==> config.mk <==
export PLATFORM = asap7
export DESIGN_NAME = no_lut_node
export DESIGN_NICKNAME = d
export VERILOG_FILES = /design/src/rtl/no_lut_node.sv
export SDC_FILE = /design/constraint.sdc
export NUM_CORES = 1
export LEC_CHECK = 0
export BUFFER_PORTS_ARGS = -buffer_cell BUFx2_ASAP7_75t_R
export CAP_MARGIN = 30
export CORE_MARGIN = 1
export CORE_UTILIZATION = 46
export CORNER = WC
export CTS_CLUSTER_DIAMETER = 20
export DETAILED_ROUTE_END_ITERATION = 12
export GPL_ROUTABILITY_DRIVEN = 0
export HOLD_SLACK_MARGIN = 12.0
export MAX_ROUTING_LAYER = M5
export PLACE_DENSITY = 0.76
export SYNTH_ARGS = -nofsm -noshare
export SYNTH_HDL_FRONTEND = slang
export SYNTH_SLANG_ARGS = --single-unit
==> constraint.sdc <==
# times in ps, capacitances in fF
create_clock -name clk -period 550 [get_ports clk]
set_input_delay 137.5 -clock clk [delete_from_list [all_inputs] [get_ports clk]]
set_output_delay 137.5 -clock clk [all_outputs]
set_load 2 [all_outputs]
==> src/rtl/no_lut_node.sv <==
// Boolean gene-network node: NUM_CH independent state copies, each applying a
// NUM_IN-input truth table on every (div+1)-th start and tracking stability.
module no_lut_node #(
    parameter int NUM_IN     = 3,
    parameter int NUM_CH     = 2,
    parameter int DIV_W      = 4,
    parameter int SC_W       = 4,
    parameter int STABLE_THR = 3
) (
    input  logic                     clk,
    input  logic                     rst,
    input  logic                     reset_nos,
    input  logic                     init_state,
    input  logic [(1<<NUM_IN)-1:0]   lut_cfg,
    input  logic [NUM_CH*DIV_W-1:0]  div_cfg,
    input  logic [NUM_CH-1:0]        start,
    input  logic [NUM_CH*NUM_IN-1:0] in_e,
    output logic [NUM_CH-1:0]        s,
    output logic [NUM_CH-1:0]        node_s,
    output logic [NUM_CH-1:0]        upd,
    output logic [NUM_CH-1:0]        chg,
    output logic [NUM_CH-1:0]        stable
);

    localparam logic [SC_W-1:0] SC_MAX = '1;
    localparam logic [SC_W-1:0] THR    = SC_W'(STABLE_THR);

    for (genvar c = 0; c < NUM_CH; c++) begin : g_ch
        logic [NUM_IN-1:0] idx;
        logic [DIV_W-1:0]  div;
        logic              nxt;
        logic              changed;
        logic              s_q;
        logic              upd_q;
        logic              chg_q;
        logic [DIV_W-1:0]  ph_q;
        logic [SC_W-1:0]   scnt_q;

        assign idx     = in_e[c*NUM_IN +: NUM_IN];
        assign div     = div_cfg[c*DIV_W +: DIV_W];
        assign nxt     = lut_cfg[idx];
        assign changed = (nxt != s_q);

        // NOTE: every register here sits in the async-reset branch and is
        // written with <= so all channels update from pre-edge values.
        always_ff @(posedge clk or posedge rst) begin
            if (rst) begin
                s_q    <= 1'b0;
                upd_q  <= 1'b0;
                chg_q  <= 1'b0;
                ph_q   <= '0;
                scnt_q <= '0;
            end else if (reset_nos) begin
                s_q    <= init_state;
                upd_q  <= 1'b0;
                chg_q  <= 1'b0;
                ph_q   <= '0;
                scnt_q <= '0;
            end else if (start[c]) begin
                if (ph_q == '0) begin
                    // Update step: divider is reloaded only here, so a new
                    // div_cfg never disturbs a countdown already in flight.
                    s_q   <= nxt;
                    ph_q  <= div;
                    upd_q <= 1'b1;
                    chg_q <= changed;
                    if (changed) begin
                        scnt_q <= '0;
                    end else if (scnt_q != SC_MAX) begin
                        scnt_q <= scnt_q + 1'b1;
                    end
                end else begin
                    ph_q  <= ph_q - 1'b1;
                    upd_q <= 1'b0;
                    chg_q <= 1'b0;
                end
            end else begin
                upd_q <= 1'b0;
                chg_q <= 1'b0;
            end
        end

        assign s[c]      = s_q;
        assign upd[c]    = upd_q;
        assign chg[c]    = chg_q;
        assign stable[c] = (scnt_q >= THR);
    end

    assign node_s = s;

endmodule

==> metrics.json, run 1 <==
{
  "floorplan": {
    "die_w_um": 9.34,
    "fp.dieArea_sq_um": 87.2,
    "initial_core_util_pct": 48.4,
    "number_of_rows_created_at_floorplan": 26,
    "num_io_pins": 38,
    "core_area_sq_um": 51.2,
    "die_h_um": 9.34
  },
  "drt": {
    "via_to_cell_ratio": 6.37,
    "routed-wl-m4_um": 40,
    "m3WireLength_um": 223,
    "ant_nets": 0,
    "first_iter_violations": 64,
    "route.vias.total": 1912,
    "wl_um": 468,
    "drc": 0,
    "routedWlPerCell_um": 1.56,
    "m2_length_um": 193,
    "drtPass1Iterations": 4
  },
  "global_routing": {
    "grt_pass1_vias": 1837,
    "first_pass_grt_wire_length_um": 780,
    "grt_overall_usage_pct": 8.84,
    "grt.overflow.total": 0,
    "grt_max_degree": 23
  },
  "synthesis": {
    "synth_top_area_share_pct": 33.7,
    "yosysSeqAreaShare_pct": 33.7,
    "synthesis.instances": 202,
    "synth_top_area_cell": "DFFASRHQNx1_ASAP7_75t_R",
    "ys.warnings.count": 1,
    "mappedNetlistArea_sq_um": 24.8,
    "synth.avg_cell_area_sq_um": 0.123,
    "ys_seq_elements": 22,
    "ys_top_cells_by_area": "DFFASRHQNx1_ASAP7_75t_R, OA21x2_ASAP7_75t_R, OA211x2_ASAP7_75t_R",
    "ys_types": 20
  },
  "cells_and_area": {
    "stdcell_count": 300,
    "post-route-cell-area_sq_um": 28.7,
    "layout-drive-gt1-share_pct": 36.3,
    "area_delta_synth_final_pct": 16.0,
    "n_antenna_cell": 0,
    "fin_nets": 278
  },
  "setup_path": {
    "cp_data_arrival_time_ps": 317,
    "timing.reg2reg.worst_path_depth": 5,
    "timing.critical_path.from_type": "register",
    "reg_to_reg_setup_timing_slack_ps": 146,
    "worstSetupEndpointType": "output port",
    "timing_worst_setup_path_type": "reg -> out",
    "regToRegEndpoint": "g_ch[0].scnt_q[0]",
    "timing.rr.start": "g_ch[0].ph_q[2]",
    "critPathRequiredTime_ps": 413,
    "path_max_fanout": 6
  },
  "clocking": {
    "htree_num_levels": 1,
    "clock_tree_from_tritoncts": "done",
    "cts.sink_count": 22,
    "cts_setup_buffers": 0,
    "cts_repair_resize_count": 0,
    "worstSkewPairLatency_ps": 71,
    "tritoncts.num_buffers": 3,
    "cts_max_path_buffers": 2,
    "clock_tree_root_driver_cell": "BUFx2_ASAP7_75t_R",
    "post_cts_hold_buffer_count": 0,
    "clk_transition_reported_paths_ps": 58
  },
  "power_and_ir_drop": {
    "power-per-cell-area_mw_per_mm2": 2980,
    "vdd_ir_drop_max_uv": 850,
    "leakage_uw": 0.275
  },
  "hold_path": {
    "timing.hold.worst.class": "in -> reg",
    "worstHoldStart": "start[1]",
    "worstHoldPathCells": 2,
    "holdPathEnd": "g_ch[1].upd_q"
  },
  "sta": {
    "post-route-period-util_pct": 82.7,
    "post-route-min-period_ps": 455,
    "worst_pin_slew_ps": 149,
    "setup_violations": 0,
    "clock.fmax_ghz": 2.20,
    "clock_skew_ps": 1.27,
    "fin_worst_hold_slack_ps": 105,
    "grt_setup_unrepaired": "false",
    "totalNegativeSetupSlack_ps": 0,
    "final.setup.worst_slack_ps": 95.3,
    "slew_violations": 0,
    "finalHoldViolations": 0,
    "maxSlewHeadroom_pct": 53.4
  },
  "status": {
    "outcome": "finished, final reports clean"
  },
  "place": {
    "placement.setup.worst_slack_ps": 100,
    "placed_cell_area_sq_um": 28.5,
    "port_buffers": 37,
    "dp.final_hpwl_um": 382,
    "post-place-cells": 297
  },
  "flow_run": {
    "max-cap-violations": 0
  }
}
==> cell type report <==
cell class              count  area (sq um)
tie cells                  22         0.962
well taps                  52          1.52
repair buffers             39          2.84
inverters                  31          1.36
clock buffers               3         0.219
multi-input cells         131          13.5
flip-flops and latches     22          8.34
fillers                   300          22.4
==> cell usage after synthesis (all sizes together) <==
cell type,count
OR3,6
OA21,20
AOI21,4
INV,31
NOR3,4
DFFASRHQN,22
NOR2,11
OR4,2
AND5,4
TIEHI,1
AND3,14
OA211,16
AO21,6
NAND2,16
AO221,10
AND2,10
AND4,8
BUF,17
==> state kept, by name, indices dropped and copies added, names as in the netlist <==
name,cells
g_ch.s_q,2
g_ch.upd_q,2
g_ch.ph_q,8
g_ch.scnt_q,8
g_ch.chg_q,2
==> stage by stage <==
stage / utilization [%] / total power, uW
floorplan: - / 64.6
global placement: 55.7 / 70.6
detailed placement: 55.7 / 70.9
CTS: 56.2 / 85.6
global route: 56.2 / 89.1
finish: 56.2 / 85.6
==> power breakdown <==
| part | switching (uW) | total (uW) | internal [uW] |
|---|---|---|---|
| logic | 18.8 | 36.3 | 17.3 |
| clock network | 10.9 | 15.4 | 4.44 |
| registers | 4.76 | 33.9 | 29.1 |
| total | 34.5 | 85.6 | 50.8 |
==> placed cells by master (no fill, tap or decap) <==
cell type,Yosys,routed
AND2x2_ASAP7_75t_R,10,10
AND3x1_ASAP7_75t_R,14,14
AND4x1_ASAP7_75t_R,8,8
AND5x1_ASAP7_75t_R,4,4
AO21x1_ASAP7_75t_R,6,6
AO221x1_ASAP7_75t_R,10,10
AOI21x1_ASAP7_75t_R,4,4
BUFx2_ASAP7_75t_R,13,42
DFFASRHQNx1_ASAP7_75t_R,22,22
INVx1_ASAP7_75t_R,31,31
NAND2x1_ASAP7_75t_R,16,16
NOR2x1_ASAP7_75t_R,11,11
NOR3x1_ASAP7_75t_R,4,4
OA211x2_ASAP7_75t_R,16,16
OA21x2_ASAP7_75t_R,20,20
OR3x1_ASAP7_75t_R,4,4
OR3x2_ASAP7_75t_R,2,2
OR4x1_ASAP7_75t_R,2,2
TIEHIx1_ASAP7_75t_R,1,22
==> cells by family (layout without fill, tap and decap cells) <==
logic type             after synthesis  in the layout  synth area share [%]
and+or+nand+nor                     75             75                  28.8
AOI/OAI and AO/OA                   56             56                  25.7
buffers and inverters               48             73                  11.7
DFF                                 22             22                  33.7
other                                1             22                 0.177
==> routing by layer <==
metal / GRT usage (%) / vias to the layer above / part of all wire (%)
M6: - / 0 / 0
M3: 13.5 / 108 / 48
M7: - / - / 0
M4: 1.41 / 14 / 8.5
M1: - / 775 / -
M5: 1.91 / 0 / 2.4
M2: 16.1 / 1015 / 41
==> worst max-delay path by stage <==
| stage | slack [ps] | start | cells past startpoint | end |
|---|---|---|---|---|
| 4_1_cts | 94 | g_ch[0].s_q | 2 | node_s[0] |
| 6_report | 95 | g_ch[0].s_q | 2 | node_s[0] |
| 5_1_grt | 84 | g_ch[1].s_q | 2 | s[1] |
| 3_3_place_gp | 100 | reset_nos | 5 | g_ch[0].scnt_q[1] |
| 3_5_place_dp | 100 | reset_nos | 5 | g_ch[0].scnt_q[1] |
| 2_1_floorplan | 118 | in_e[4] | 7 | g_ch[1].scnt_q[3] |
==> worst max-delay path, cell delays in order (launching register included) <==
cell,delay [ps]
DFFASRHQNx1_ASAP7_75t_R,133
INVx1_ASAP7_75t_R,63
BUFx2_ASAP7_75t_R,51
Power figures use the tool's default switching activity.
==> inputs of run 2 (changes only) <==
==> constraint.sdc (replaced) <==
# times in ps, capacitances in fF
create_clock -name clk -period 440 [get_ports clk]
set_input_delay 110 -clock clk [delete_from_list [all_inputs] [get_ports clk]]
set_output_delay 110 -clock clk [all_outputs]
set_load 2 [all_outputs]
==> metrics.json, run 2 (synthesized netlist as in run 1, its figures left out) <==
{
  "status": {
    "outcome": "finished, final reports clean"
  },
  "cells_and_area": {
    "layout.core_utilization": {"value": 56.9, "unit": "%", "change": "+0.71 points"},
    "layout_commonest_cell": "BUFx2_ASAP7_75t_R",
    "n_antenna_cell": {"value": 0, "change": "unchanged"},
    "layout.cells.most_common_list": "BUFx2_ASAP7_75t_R, INVx1_ASAP7_75t_R, DFFASRHQNx1_ASAP7_75t_R, TIEHIx1_ASAP7_75t_R, OA21x2_ASAP7_75t_R",
    "area_delta_synth_final_pct": 17.5,
    "layout-drive-gt1-share": {"value": 37.5, "unit": "%", "change": "+1.3 points"},
    "biggestRegsByFlops": "g_ch.ph_q (8), g_ch.scnt_q (8)",
    "layout.filler_cells": {"value": 294, "change": "-2.0%"},
    "post-route-cell-area": {"value": 29.1, "unit": "sq um", "change": "+1.3%"},
    "fin_nets": {"value": 283, "change": "+1.8%"}
  },
  "clocking": {
    "cts.sink_count": {"value": 22, "change": "unchanged"},
    "clock_tree_root_driver_cell": "BUFx2_ASAP7_75t_R",
    "cts_max_path_buffers": {"value": 2, "change": "unchanged"},
    "cts_setup_buffers": {"value": 0, "change": "unchanged"},
    "tritoncts.num_buffers": {"value": 3, "change": "unchanged"},
    "htree_num_levels": {"value": 1, "change": "unchanged"},
    "worstSkewPairLatency": {"value": 68, "unit": "ps", "change": "-3 ps"},
    "clock_tree_from_tritoncts": "done",
    "post_cts_hold_buffer_count": {"value": 0, "change": "unchanged"},
    "cts_repair_resize_count": {"value": 0, "change": "unchanged"},
    "clk_transition_reported_paths": {"value": 53, "unit": "ps", "change": "-5 ps"}
  },
  "drt": {
    "m3WireLength": {"value": 210, "unit": "um", "change": "-5.8%"},
    "wl": {"value": 454, "unit": "um", "change": "-3.0%"},
    "first_iter_violations": {"value": 27, "change": "-58%"},
    "drc": {"value": 0, "change": "unchanged"},
    "m2_length": {"value": 194, "unit": "um", "change": "+0.52%"},
    "route.vias.total": {"value": 1951, "change": "+2.0%"},
    "routedWlPerCell": {"value": 1.49, "unit": "um", "change": "-4.6%"},
    "routed-wl-m4": {"value": 37, "unit": "um", "change": "-7.5%"},
    "ant_nets": {"value": 0, "change": "unchanged"},
    "via_to_cell_ratio": {"value": 6.40, "change": "+0.37%"},
    "drtPass1Iterations": {"value": 2, "change": "-2"}
  },
  "power_and_ir_drop": {
    "power-per-cell-area": {"value": 3670, "unit": "mW/mm^2", "change": "+23%"},
    "vdd_ir_drop_max": {"value": 1050, "unit": "uV", "change": "+24%"},
    "leakage": {"value": 0.280, "unit": "uW", "change": "+2.1%"}
  },
  "floorplan": {
    "num_io_pins": {"value": 38, "change": "unchanged"},
    "core_area": {"value": 51.2, "unit": "sq um", "change": "unchanged"},
    "die_w": {"value": 9.34, "unit": "um", "change": "unchanged"},
    "fp.dieArea": {"value": 87.2, "unit": "sq um", "change": "unchanged"},
    "die_h": {"value": 9.34, "unit": "um", "change": "unchanged"},
    "number_of_rows_created_at_floorplan": {"value": 26, "change": "unchanged"},
    "initial_core_util": {"value": 48.4, "unit": "%", "change": "unchanged"}
  },
  "sta": {
    "post-route-min-period_ps": 424,
    "totalNegativeSetupSlack": {"value": 0, "unit": "ps", "change": "unchanged"},
    "clock.fmax_ghz": 2.36,
    "setup_violations": {"value": 0, "change": "unchanged"},
    "grt_setup_unrepaired": "false",
    "final.setup.worst_slack": {"value": 16.3, "unit": "ps", "change": "-79.1 ps"},
    "worst_pin_slew": {"value": 113, "unit": "ps", "change": "-36.3 ps"},
    "clock_skew": {"value": 5.87, "unit": "ps", "change": "+4.60 ps"},
    "post-route-period-util_pct": 96.3,
    "finalHoldViolations": {"value": 0, "change": "unchanged"},
    "maxSlewHeadroom": {"value": 64.7, "unit": "%", "change": "+11 points"},
    "slew_violations": {"value": 0, "change": "unchanged"}
  },
  "hold_path": {
    "timing.hold.worst.class": "in -> async"
  },
  "setup_path": {
    "timing.reg2reg.worst_path_depth": {"value": 5, "change": "unchanged"},
    "cp_data_arrival_time": {"value": 314, "unit": "ps", "change": "-3 ps"},
    "critPathRequiredTime": {"value": 330, "unit": "ps", "change": "-82 ps"},
    "worstSetupEndpointType": "output port",
    "timing_worst_setup_path_type": "reg -> out",
    "critical_path_top_delay_cell": "DFFASRHQNx1_ASAP7_75t_R",
    "timing.critical_path.from_type": "register",
    "path_max_fanout": {"value": 6, "change": "unchanged"},
    "critical_path.cell_chain": "INVx1, BUFx2",
    "critical_path.max_stage_delay": {"value": 133, "unit": "ps", "change": "about the same"}
  },
  "global_routing": {
    "grt_pass1_vias": {"value": 1727, "change": "-6.0%"},
    "grt.overflow.total": {"value": 0, "change": "unchanged"},
    "grt_max_degree": {"value": 18, "change": "-22%"},
    "first_pass_grt_wire_length": {"value": 729, "unit": "um", "change": "-6.5%"},
    "grt_overall_usage": {"value": 8.25, "unit": "%", "change": "-0.59 points"}
  },
  "flow_run": {
    "max-cap-violations": {"value": 0, "change": "unchanged"}
  },
  "place": {
    "placement.setup.worst_slack": {"value": 26.0, "unit": "ps", "change": "-74.3 ps"},
    "placed_cell_area": {"value": 28.9, "unit": "sq um", "change": "+1.3%"},
    "dp.final_hpwl": {"value": 377, "unit": "um", "change": "-1.3%"},
    "port_buffers": {"value": 37, "change": "unchanged"}
  }
}
## run 2: changes by cell type in the layout (fill, tap and decap cells not counted), sizes merged
cell  previous run  this run
BUF             42        47
## run 2: path summary, 6_finish.rpt
kind	startpoint	end	slack, ps
hold reg to reg	g_ch[1].ph_q[1]	g_ch[1].ph_q[1]	121
min in group clk	start[1]	g_ch[1].upd_q	80
setup / recovery	g_ch[1].s_q	s[1]	16
max in group asynchronous	rst	g_ch[0].ph_q[0]	278
setup reg to reg	g_ch[1].ph_q[3]	g_ch[1].scnt_q[0]	42
hold / removal	rst	g_ch[1].scnt_q[1]	45
## run 2: routing by layer
metal,vias to the layer above,global-route usage [%],share of wire (%)
M1,785,-,-
M2,1047,15.3,43
M3,106,12.1,46
M4,13,1.45,8.1
M5,0,1.96,2.4
M6,0,-,0
M7,-,-,0
## run 2: final cells by class
type / instances / area, sq um / area share [%]
Tie cell: 22 / 0.962 / 3.31
Timing Repair Buffer: 44 / 3.21 / 11.0
Clock buffer: 3 / 0.219 / 0.752
Inverter: 31 / 1.36 / 4.66
Tap cell: 52 / 1.52 / 5.21
Sequential cell: 22 / 8.34 / 28.7
Multi-Input combinational cell: 131 / 13.5 / 46.4
## run 2: worst max-delay path: cells and delay by family (launching register included)
kind	cells	cell delay (ps)
buf+inv	2	111
flops	1	133
## run 2: report_power, final
part           leakage, uW  internal (uW)  total [uW]  switching [uW]
logic                0.234           22.3        47.0            24.5
clock network      0.00283           5.54        18.3            12.7
registers           0.0438           36.4        41.5            5.04
## run 2: metrics by stage
stage / hold WS, ps / power [uW] / std cells
after floorplan: 114 / 80.7 / 223
after global placement: 119 / 89.0 / 302
after detailed placement: 120 / 89.2 / 302
after CTS: 44.3 / 107 / 305
after global routing: 42.2 / 111 / 305
final: 45.1 / 107 / 305
